**src/rtl/cond_unit.sv**
```systemverilog
// cond_unit: ARM-style condition evaluation, NZCV flag register and annulled-instruction counter
// Ports:
//   clk, reset                 clock and asynchronous active-high reset
//   StallE, FlushE             E-stage hold and bubble controls
//   CondE, FlagWriteE, ALUFlags condition field, per-half flag write enables, ALU {N,Z,C,V}
//   PCSrcE, RegWriteE, MemWriteE, BranchE  decoded side effects of the E instruction
//   ClrCntE                    synchronous clear of SkipCnt
//   CondExE                    condition passed against registered flags
//   PCSrcGE, RegWriteGE, MemWriteGE  condition- and flush-gated side effects
//   FlagsQ, SkipCnt            registered {N,Z,C,V} and saturating annul count
module cond_unit #(
  parameter int CNT_W = 16
) (
  input  logic             clk,
  input  logic             reset,
  input  logic             StallE,
  input  logic             FlushE,
  input  logic [3:0]       CondE,
  input  logic [1:0]       FlagWriteE,
  input  logic [3:0]       ALUFlags,
  input  logic             PCSrcE,
  input  logic             RegWriteE,
  input  logic             MemWriteE,
  input  logic             BranchE,
  input  logic             ClrCntE,
  output logic             CondExE,
  output logic             PCSrcGE,
  output logic             RegWriteGE,
  output logic             MemWriteGE,
  output logic [3:0]       FlagsQ,
  output logic [CNT_W-1:0] SkipCnt
);
  logic n, z, c, v, lt;
  logic [15:0] pass;
  logic go;
  assign {n, z, c, v} = FlagsQ;
  assign lt = n ^ v;
  // one result bit per condition code, indexed by CondE; code 1111 is reserved and never passes
  assign pass = {1'b0, 1'b1, z | lt, ~z & ~lt, lt, ~lt, ~c | z, c & ~z,
                 ~v, v, ~n, n, ~c, c, ~z, z};
  assign CondExE    = pass[CondE];
  assign go         = ~StallE & ~FlushE;
  assign PCSrcGE    = (PCSrcE | BranchE) & CondExE & ~FlushE;
  assign RegWriteGE = RegWriteE & CondExE & ~FlushE;
  assign MemWriteGE = MemWriteE & CondExE & ~FlushE;
  always_ff @(posedge clk or posedge reset) begin
    if (reset) begin
      FlagsQ  <= '0;
      SkipCnt <= '0;
    end else begin
      if (go & CondExE & FlagWriteE[1]) FlagsQ[3:2] <= ALUFlags[3:2];
      if (go & CondExE & FlagWriteE[0]) FlagsQ[1:0] <= ALUFlags[1:0];
      if (ClrCntE) SkipCnt <= '0;
      else if (go & ~CondExE & (SkipCnt != '1)) SkipCnt <= SkipCnt + CNT_W'(1);
    end
  end
endmodule

```
**config.mk**
```make
export PLATFORM = ihp-sg13g2
export DESIGN_NAME = cond_unit
export DESIGN_NICKNAME = d
export VERILOG_FILES = /design/src/rtl/cond_unit.sv
export SDC_FILE = /design/constraint.sdc
export NUM_CORES = 1
export LEC_CHECK = 0
export BUFFER_PORTS_ARGS = -buffer_cell sg13g2_buf_2
export CAP_MARGIN = 20
export CORE_MARGIN = 25
export CORE_UTILIZATION = 52
export CTS_CLUSTER_SIZE = 8
export DETAILED_ROUTE_END_ITERATION = 8
export PLACE_DENSITY = 0.79
export SYNTH_ARGS = -nofsm -noshare
export SYNTH_HDL_FRONTEND = slang
export SYNTH_SLANG_ARGS = --single-unit
```
**constraint.sdc**
```tcl
create_clock -name clk -period 1.8 [get_ports clk]
set_input_delay 0.18 -clock clk [delete_from_list [all_inputs] [get_ports clk]]
set_output_delay 0.18 -clock clk [all_outputs]
set_load 0.01 [all_outputs]
```
* Yosys cells after proc, flatten, opt, wreduce, memory -nomap -nowiden
Index checks and enable logic that the tools add are counted.
** Operators by class
- Add/subtract/negate cells :: 1
- $mul :: 0
- Div/mod/pow operators :: 0
- Order comparisons :: 1
- Eq/ne operators :: 1
- Shifts and indexed selects :: 0
- Mux-type cells :: 4
- Bitwise operators :: 26
- Reduce and logical (&&, ||, !) cells :: 1
** Operator list (number)
- two-way mux 16 bit :: 2
- adder 16 x 1 -> 16 bit (second input constant) :: 1
- inequality test 16 bit (second input constant) :: 1
- bitwise AND 1 bit :: 14
- inverter 1 bit :: 8
- < comparator 4 x 5 -> 1 bit (second input constant) :: 1
- binary-select mux 1 bit (select 4 bit) :: 1
- OR 1 bit :: 3
- nonzero test 2 bit :: 1
- two-way mux 1 bit :: 1
- bitwise XOR 1 bit :: 1
** Storage, ports and cells
- Register bits :: 20
- Bits in latches :: 0
- RAM bits :: 0
- Bits in read-only memories :: 0
- Input bits :: 19
- Output and inout port bits :: 24
- Memories kept :: 0

* Depth between registers and ports, before layout
Gate-level depths: netlist of the first run.
- Word-level depth :: 10
- Mapped depth :: 8

* Least setup slack after synthesis of the first run
Ideal clock, no wire load.
- Kind :: register to register
- From :: register FlagsQ[0]
- To :: register SkipCnt[13]
- Library setup time :: 122 ps
- Data arrival time :: 1330 ps
- Slack :: 348 ps
- Cell stages (with the launch flop) :: 8
- Buffers on the path :: 0
- Clock period less this slack :: 1452 ps
- Path through :: dfrbpq_1 xor2_1 a21oi_1 a221oi_1 xor2_1 inv_4 nor4_1 mux2_1
** On the way
- Word-level cells in the longest chain between the ends :: 9
- Elaborated cells between the ends (all ways) :: 11
** Ends and longest elaborated chain
- start: declaration :: line 30 : output logic [3:0] FlagsQ,
- start signal: assignment :: line 52 : if (go & CondExE & FlagWriteE[0]) FlagsQ[1:0] <= ALUFlags[1:0];
- bitwise XOR 1 bit :: line 37 : assign lt = n ^ v;
- inverter 1 bit :: line 39 : assign pass = {1'b0, 1'b1, z | lt, ~z & ~lt, lt, ~lt, ~c | z, c & ~z,
- bitwise AND 1 bit :: line 39
- binary-select mux 1 bit (select 4 bit) (*) :: line 41 : assign CondExE = pass[CondE];
- two-way mux 1 bit (not written as such) (*) :: line 41
- inverter 1 bit (*) :: line 54 : else if (go & ~CondExE & (SkipCnt != '1)) SkipCnt <= SkipCnt + CNT_W'(1);
- bitwise AND 1 bit (*) (2 in a row) :: line 54
- nonzero test 2 bit (no line) (*)
- end signal: assignment :: line 54
- end: declaration :: line 31 : output logic [CNT_W-1:0] SkipCnt
Mark *: on every way between the ends. The rest lies on a longest branch, timed or not. The select of a mux whose other input is x is not followed.
A chain may end at the register's enable or synchronous reset.

* Worst setup path after layout of the first run
- From :: register FlagsQ[0]
- To :: output RegWriteGE
** On the way
- Word-level cells in the longest chain between the ends :: 7
- Elaborated cells between the ends (all ways) :: 9
** Ends and longest elaborated chain
- bitwise XOR 1 bit :: line 37
- inverter 1 bit :: line 39
- bitwise AND 1 bit :: line 39
- binary-select mux 1 bit (select 4 bit) (*) :: line 41
- two-way mux 1 bit (not written as such) (*) :: line 41
- bitwise AND 1 bit (*) (2 in a row) :: line 44 : assign RegWriteGE = RegWriteE & CondExE & ~FlushE;
- end: declaration :: line 28 : output logic RegWriteGE,
Marks and branches as above.

==> reports/summary.txt, run 1 <==
Final hold viol count -> 0
Avg Inst Size Synth -> 16.5 µm²
Die height -> 116 µm
GRT Overall Usage -> 5.20%
Final Instance Area -> 2700 µm²
Crit-path slowest cell -> dfrbpq_1
Post-synthesis cell type count -> 30
Max-fanout violation count -> 0
Nature of the critical path endpoint -> output port
Routability cong. -> 0.554
CTS tree -> done
DP Area -> 2660 µm²
Area grow syn2layout -> 19.5%
Period utilization -> 90.8%
Sequential cell area -> 980 µm²
Worst vdd ir -> 3.32 mV
Via count -> 1,129
Most frequent cell after synthesis -> nor2_1
Top cell type's share of synthesized area -> 43.3%
Top cell by count, worst path -> xor2_1
Die Area -> 13,400 µm²
Fillers -> 228
CTS Hold Bufs -> 0
Cells after Synth -> 137
Initial antenna violation count -> 0
Fin nets -> 211
Worst-path maximum fanout -> 7
First-pass GRT wire length -> 7680 µm
Seq/Total Area, Yosys -> 43.3%
Fin cells -> 190
Syn nets -> 156
N_diodes -> 0
Largest net degree at the start of global routing -> 9
DR pass1 iterations -> 4
Max-Cap Viols -> 0
Clock Tree Root -> buf_2
Power per Cell Area -> 416 nW/µm²
Clock transition at path regs -> 0.07 ns
Leak pwr -> 106 nW
Worst EP required -> 1.62 ns
Post-route ant nets -> 0
CP startpoint kind -> flop
Starting Density -> 53.9%
Synth area leader -> dfrbpq_1
Hold wc startpoint -> ALUFlags[0]
Worst EP arrival -> 1.45 ns
Final min period -> 1.63 ns
Status -> finished clean
Top delay family on crit path -> XOR/XNOR gates
Resize count post-CTS -> 0
H-tree depth -> 2
#FFs+latches synth -> 20
Row cnt -> 17
Core area -> 4190 µm²
Area occupied by multi-input gates -> 1160 µm²
Clock Skews -> 0.0110 ns
Final HPWL DP -> 4200 µm
Worst flop-to-flop path startpoint -> SkipCnt[0]$_DFFE_PP0P_
Delay of the slowest critical-path stage -> 0.24 ns
Ports -> 43
Post-Syn Area -> 2260 µm²
RSZ-0062 raised after global routing -> no
Setup violations, final -> 0
Clock Sinks -> 20
Setup_tns -> 0 ns
Worst-case clock buffer depth -> 2
Crit path launch -> FlagsQ[0]$_DFFE_PP0P_
Vias in the first global route -> 1,171
Synth warn -> 1
Via density -> 5.94
Worst Hold Class -> in2reg
Main area contributors after synthesis -> dfrbpq_1, mux2_1, nor2_1
Iter 0 DRT Violations -> 96
Post-CTS setup buffers -> 0
Critical-path cell list -> xor2_1 -> a21oi_1 -> a221oi_1 -> xor2_1 -> buf_1 -> nor2_1 -> and2_1 -> buf_2
Die X -> 116 µm
Buf/Inv on CP -> 2
Top FF cell, synth -> dfrbpq_1
Commonest cells post-synth -> nor2_1, dfrbpq_1, mux2_1
Wire length per cell -> 26.6 µm
Drt drc -> 0
Crit Path Class -> reg2out
Worst-Margin Slew -> 0.300 ns
Rel. slew slack -> 88.1%
Worst skew pair latency -> 0.20 ns
Post-Route WL -> 5050 µm
Layout cell share with drive strength beyond 1 -> 30.5%
Tap cell count -> 0
Inst Count DP -> 185
Max-slew violation count -> 0
F_max -> 612 MHz
Inserted Clock Buffers -> 5
Port buffer count -> 42
Overflow after GRT -> 0
metrics by stage:
step	total power, mW	utilization, %	worst slack (ns)	hold WS (ns)
2_1_floorplan	0.879	-	0.348	0.297
3_3_place_gp	0.973	63.3	0.308	0.295
3_5_place_dp	0.985	63.3	0.251	0.300
4_1_cts	1.13	64.4	0.163	0.168
5_1_grt	1.17	64.4	0.0215	0.157
6_report	1.12	64.4	0.165	0.172
cell families (layout without fill, tap and decap cells):
kind of cell	count (synthesis)	in the layout	share of synthesized area, %
AND/OR/NAND/NOR	72	72	31.0
flip-flops	20	20	43.3
multiplexers	17	17	13.8
buffers and inverters	14	67	5.30
AO/OA/AOI/OAI	11	11	4.65
XOR/XNOR	3	3	1.93
worst paths after layout:
check | to | slack [ns] | cells after the start
worst max-delay path | RegWriteGE | 0.17 | 8
worst min-delay path | FlagsQ[0]$_DFFE_PP0P_ | 0.17 | 2
worst max register to register | SkipCnt[13]$_DFFE_PP0P_ | 0.22 | 6
worst min register to register | SkipCnt[15]$_DFFE_PP0P_ | 0.32 | 2
max in group asynchronous | SkipCnt[12]$_DFFE_PP0P_ | 1.16 | 3
min in group asynchronous | FlagsQ[0]$_DFFE_PP0P_ | 0.33 | 2
registers in the layout (all words and copies together) (netlist names):
signal	flops
FlagsQ	4
SkipCnt	16
power breakdown:
group / internal (mW) / switching [mW] / total (mW)
clock network: 0.0554 / 0.0951 / 0.151
registers: 0.662 / 0.0322 / 0.694
logic: 0.131 / 0.149 / 0.280
layout by cell type (no fill, tap or decap):
master and n:
inv_1 9, dfrbpq_1 20, a21oi_1 6, nand3_1 2, nor2b_1 10, or3_1 1, buf_1 9, inv_4 1
a221oi_1 1, nor3_1 5, nand4_1 3, nand2b_1 1, or2_1 2, and4_1 1, mux2_1 15, nor3_2 5
xor2_1 3, nor4_1 5, mux2_2 2, nand2_1 6, and2_1 3, and3_1 2, o21ai_1 4, buf_2 48
nor2_1 21, nand3b_1 3, nand2b_2 1, nor4_2 1
final cells by class:
type,instances,area share [%]
multi-input cells,103,43.0
flip-flops and latches,20,36.3
repair buffers,52,16.9
inverters,10,2.22
clock buffers,5,1.68
per-layer routing:
| metal | wire length (µm) | global-route usage (%) |
|---|---|---|
| Metal2 | 2750 | 13.2 |
| Metal3 | 2160 | 8.09 |
| Metal4 | 141 | 0.102 |
| Metal5 | 0 | 0 |
Note: power is estimated with default switching activity, not from simulation.
==> run 2, diff against run 1 <==
==> config.mk (replaced) <==
export PLATFORM = ihp-sg13g2
export DESIGN_NAME = cond_unit
export DESIGN_NICKNAME = d
export VERILOG_FILES = /design/src/rtl/cond_unit.sv
export SDC_FILE = /design/constraint.sdc
export NUM_CORES = 1
export LEC_CHECK = 0
export BUFFER_PORTS_ARGS = -buffer_cell sg13g2_buf_1
export CAP_MARGIN = 20
export CORE_MARGIN = 25
export CORE_UTILIZATION = 47
export CTS_CLUSTER_SIZE = 8
export DETAILED_ROUTE_END_ITERATION = 8
export PLACE_DENSITY = 0.75
export SYNTH_ARGS = -nofsm -noshare
export SYNTH_HDL_FRONTEND = slang
export SYNTH_SLANG_ARGS = --single-unit
==> constraint.sdc (replaced) <==
create_clock -name clk -period 1.5 [get_ports clk]
set_input_delay 0.075 -clock clk [delete_from_list [all_inputs] [get_ports clk]]
set_output_delay 0.075 -clock clk [all_outputs]
set_load 0.01 [all_outputs]
==> reports/summary.txt, run 2 (synthesized netlist as in run 1, its figures left out) <==
Ports -> 43
Area grow syn2layout -> 26.7%
Rel. slew slack -> 90.3%
Delay of the slowest critical-path stage -> 0.22 ns
CTS tree -> done
Top Layer Used -> Metal4
Clock transition at path regs -> 0.07 ns
Crit Path Class -> reg2reg
Critical-path cell list -> xor2_1 -> a21oi_1 -> a221oi_1 -> xor2_1 -> buf_2 -> inv_8 -> nor4_2 -> mux2_1
Commonest cells after routing, fill and taps aside -> buf_1, nor2_1, dfrbpq_1
Worst EP arrival -> 1.52 ns
RSZ-0062 raised after global routing -> yes
Final min period -> 1.44 ns
Final design utilization -> 65.0%
Fillers -> 219
H-tree depth -> 2
Top Registers -> SkipCnt (16), FlagsQ (4)
Die Area -> 14,200 µm²
Setup_tns -> 0 ns
Post-route ant nets -> 0
Top reg by flops -> SkipCnt
F_max -> 694 MHz
GRT Overall Usage -> 5.25%
Worst EP required -> 1.58 ns
Initial antenna violation count -> 0
Metal4 WL -> 250 µm
Status -> finished clean
Core area -> 4410 µm²
Hold Worst Slack -> 0.0554 ns
CTS Hold Bufs -> 0
Final hold viol count -> 0
Tap cell count -> 0
Clock Sinks -> 20
First-pass GRT wire length -> 8000 µm
Overflow after GRT -> 0
Comb pwr share -> 33.8%
Row cnt -> 17
Final HPWL DP -> 4370 µm
Post-Route WL -> 5570 µm
Largest net degree at the start of global routing -> 9
Top cell by count, worst path -> xor2_1
Iter 0 DRT Violations -> 126
Commonest non-fill, non-tap cell in the layout -> buf_1
Metal3 wire len -> 2180 µm
Tot Pwr -> 1.54 mW
Via count -> 1,213
Worst-case reg-to-reg path depth -> 8
Clock Tree Root -> buf_2
Die height -> 119 µm
Crit-path slowest cell -> dfrbpq_2
Worst-path maximum fanout -> 8
Vias in the first global route -> 1,135
Clock Skews -> 0.0129 ns
DP Area -> 2590 µm²
NetSw -> 0.393 mW
Internal power -> 1.15 mW
Leak pwr -> 113 nW
Flop pwr share -> 54.1%
Metal2 wire length -> 3140 µm
Via density -> 6.07
Worst-case clock buffer depth -> 2
Clock Power Share -> 12.1%
Inserted Clock Buffers -> 5
Inst Count DP -> 187
Power per Cell Area -> 539 nW/µm²
Worst Hold Class -> in2reg
Routability cong. -> 0.488
DP Worst Slack -> 0.0179 ns
Drt drc -> 0
Wire length per cell -> 27.9 µm
Worst skew pair latency -> 0.20 ns
Period utilization -> 96.1%
Final worst slack -> 0.0585 ns
Sw Share -> 25.5%
N_diodes -> 0
Nature of the critical path endpoint -> flop
Port buffer count -> 42
Die X -> 119 µm
Worst-Margin Slew -> 0.243 ns
DR pass1 iterations -> 4
Final Instance Area -> 2860 µm²
Setup violations, final -> 0
Max-fanout violation count -> 0
Fin nets -> 221
Max-slew violation count -> 0
Layout cell share with drive strength beyond 1 -> 18.5%
Max reg flops -> 16
Fin cells -> 200
CP startpoint kind -> flop
Starting Density -> 51.3%
Max-Cap Viols -> 0
Worst vdd ir -> 2.95 mV
Worst hold stages -> 2
## run 2: cell count changes in the layout (fill, tap and decap cells not counted), moves of 2 or more
cell	before	now
buf_1	9	51
buf_2	48	10
buf_8	0	5
nor3_1	5	2
nor3_2	5	8
nor4_1	5	2
nor4_2	1	4
dfrbpq_1	20	18
dfrbpq_2	0	2
## run 2: cell type report
type | instances | area [µm²] | area share [%]
clock buffer | 5 | 45.4 | 1.58
timing repair buffer | 62 | 548 | 19.1
sequential | 20 | 983 | 34.3
multi-input combinational | 103 | 1220 | 42.6
inverter | 10 | 67.1 | 2.34
## run 2: worst max-delay path: cells and delay by family, from the launching register on
kind            cells  cell delay [ns]
buf+inv             2             0.18
compound gates      2             0.28
flops               1             0.22
xor+xnor            2             0.28
simple gates        1             0.17
mux                 1             0.19
## run 2: repair_timing
item / 4_1_cts / 5_1_grt
gates resized for setup: 3 / 26
setup endpoints to repair: 5 / 21
pin swaps: 2 / 20
setup buffers: 1 / 7
## run 2: power by group through the flow
stage | Clock (mW) | Sequential, mW | Combinational (mW)
finish | 0.186 | 0.835 | 0.522
global route | 0.208 | 0.841 | 0.554
CTS | 0.189 | 0.837 | 0.334
detailed placement | 0 | 0.846 | 0.319
global placement | 0 | 0.840 | 0.309
floorplan | 0 | 0.848 | 0.206
## run 2: path summary, 6_finish.rpt
check                                         from                      end  slack, ns
max                          FlagsQ[3]$_DFFE_PP0P_   SkipCnt[6]$_DFFE_PP0P_       0.06
min                                    ALUFlags[3]    FlagsQ[3]$_DFFE_PP0P_       0.06
max reg2reg                  FlagsQ[3]$_DFFE_PP0P_   SkipCnt[6]$_DFFE_PP0P_       0.06
min reg2reg                SkipCnt[15]$_DFFE_PP0P_  SkipCnt[15]$_DFFE_PP0P_       0.32
max in group asynchronous                    reset   SkipCnt[9]$_DFFE_PP0P_       1.01
min in group asynchronous                    reset   SkipCnt[1]$_DFFE_PP0P_       0.17
## run 2: layer usage
| metal | vias up | track usage (%) |
|---|---|---|
| Metal2 | 557 | 14.8 |
| Metal3 | 38 | 7.09 |
| Metal5 | - | 0 |
| Metal1 | 618 | - |
| Metal4 | 0 | 0 |
==> run 3, diff against run 2 <==
--- a/config.mk
+++ b/config.mk
@@ -11,7 +11,8 @@
 export CORE_UTILIZATION = 47
 export CTS_CLUSTER_SIZE = 8
 export DETAILED_ROUTE_END_ITERATION = 8
-export PLACE_DENSITY = 0.75
+export GPL_ROUTABILITY_DRIVEN = 0
+export PLACE_DENSITY = 0.88
 export SYNTH_ARGS = -nofsm -noshare
 export SYNTH_HDL_FRONTEND = slang
 export SYNTH_SLANG_ARGS = --single-unit
==> reports/summary.txt, run 3 (synthesized netlist as in run 1, its figures left out) <==
Metal4 WL -> 161 µm
Hold Worst Slack -> 0.0741 ns
Period utilization -> 97.2%
Status -> finished clean
Tot Pwr -> 1.39 mW
Die height -> 119 µm
Area grow syn2layout -> 21.7%
N_diodes -> 0
Worst vdd ir -> 3.11 mV
Worst Hold Class -> in2reg
Fin nets -> 220
Leak pwr -> 117 nW
Crit Path Class -> reg2reg
Commonest cells after routing, fill and taps aside -> buf_1, nor2_1, dfrbpq_1
Final min period -> 1.46 ns
Via count -> 1,170
Setup violations, final -> 0
Via density -> 5.88
Top Layer Used -> Metal4
F_max -> 686 MHz
Max-slew violation count -> 0
Commonest non-fill, non-tap cell in the layout -> buf_1
Inserted Clock Buffers -> 5
Flop pwr share -> 60.5%
Top reg by flops -> SkipCnt
H-tree depth -> 2
Worst skew pair latency -> 0.19 ns
Post-Route WL -> 5350 µm
Starting Density -> 51.3%
DP Area -> 2590 µm²
Comb pwr share -> 27.1%
Worst-Margin Slew -> 0.283 ns
RSZ-0062 raised after global routing -> yes
Final design utilization -> 62.4%
Vias in the first global route -> 1,172
Port buffer count -> 42
Worst EP required -> 1.58 ns
Post-route ant nets -> 0
Sw Share -> 25.7%
Die X -> 119 µm
DR pass1 iterations -> 4
Ports -> 43
Iter 0 DRT Violations -> 77
Clock Skews -> 0.00625 ns
Top Registers -> SkipCnt (16), FlagsQ (4)
Power per Cell Area -> 504 nW/µm²
Sequential cell area -> 985 µm²
Max-fanout violation count -> 0
Core area -> 4410 µm²
Clock Sinks -> 20
Rel. slew slack -> 88.7%
Final HPWL DP -> 4290 µm
CTS tree -> done
Max-Cap Viols -> 0
Clock Power Share -> 12.5%
Metal3 wire len -> 2450 µm
Internal power -> 1.03 mW
Initial antenna violation count -> 0
Clock transition at path regs -> 0.06 ns
Fillers -> 233
R2r setup slk -> 0.04 ns
Final Instance Area -> 2750 µm²
Inst Count DP -> 187
First-pass GRT wire length -> 7990 µm
Largest net degree at the start of global routing -> 9
CP startpoint kind -> flop
Area occupied by multi-input gates -> 1210 µm²
Worst-case clock buffer depth -> 2
Layout cell share with drive strength beyond 1 -> 16.1%
NetSw -> 0.356 mW
Nature of the critical path endpoint -> flop
Worst EP arrival -> 1.53 ns
Worst-path maximum fanout -> 8
Die Area -> 14,200 µm²
Drt drc -> 0
CTS Hold Bufs -> 0
Row cnt -> 17
Tap cell count -> 0
Fin cells -> 199
Max reg flops -> 16
Clock Tree Root -> buf_2
GRT Overall Usage -> 5.20%
Overflow after GRT -> 0
Final hold viol count -> 0
Metal2 wire length -> 2740 µm
Wire length per cell -> 26.9 µm
[run 3: cell count changes in the layout (fill, tap and decap cells not counted), sizes merged]
cell / change
buf: -1
[run 3: metrics by stage]
stage          TNS, ns  setup WS [ns]
6_report             0         0.0424
5_1_grt         -0.149        -0.0274
4_1_cts              0         0.0178
3_5_place_dp         0         0.0129
3_3_place_gp         0          0.124
2_1_floorplan        0         0.0483
[run 3: layout make-up]
class | count | share of cell area, %
inverters | 10 | 2.18
clock buffers | 5 | 1.65
repair buffers | 61 | 16.5
multi-input cells | 103 | 43.8
flip-flops and latches | 20 | 35.8
[run 3: timing repair]
| item | in CTS | in global routing |
|---|---|---|
| setup endpoints to repair | 4 | 20 |
| gates resized for setup | 3 | 13 |
| pin swaps | 2 | 10 |
| setup buffers | 1 | 6 |
[run 3: path summary, 6_finish.rpt]
path / start / depth (start not counted) / to
setup / recovery: FlagsQ[3]$_DFFE_PP0P_ / 8 / SkipCnt[13]$_DFFE_PP0P_
hold / removal: ALUFlags[1] / 2 / FlagsQ[1]$_DFFE_PP0P_
hold reg to reg: SkipCnt[15]$_DFFE_PP0P_ / 2 / SkipCnt[15]$_DFFE_PP0P_
setup reg to reg: FlagsQ[3]$_DFFE_PP0P_ / 8 / SkipCnt[13]$_DFFE_PP0P_
max in group asynchronous: reset / 3 / SkipCnt[7]$_DFFE_PP0P_
min in group asynchronous: reset / 2 / SkipCnt[4]$_DFFE_PP0P_
[run 3: critical path, cell delays in order (launching register included)]
cell	delay (ns)
dfrbpq_2	0.22
xor2_1	0.11
a21oi_1	0.07
a221oi_1	0.19
xor2_1	0.23
inv_4	0.08
buf_1	0.09
nor4_2	0.16
mux2_1	0.19
[run 3: per-layer routing]
| layer | vias up | global-route usage (%) |
|---|---|---|
| Metal5 | - | 0 |
| Metal4 | 0 | 0 |
| Metal3 | 34 | 8.23 |
| Metal2 | 524 | 13.1 |
| Metal1 | 612 | - |
[run 3: power by group through the flow]
stage / Clock [mW] / Combinational, mW / Sequential, mW
floorplan: 0 / 0.206 / 0.848
detailed placement: 0 / 0.327 / 0.846
global route: 0.202 / 0.410 / 0.840
global placement: 0 / 0.315 / 0.838
finish: 0.173 / 0.376 / 0.838
CTS: 0.179 / 0.341 / 0.836
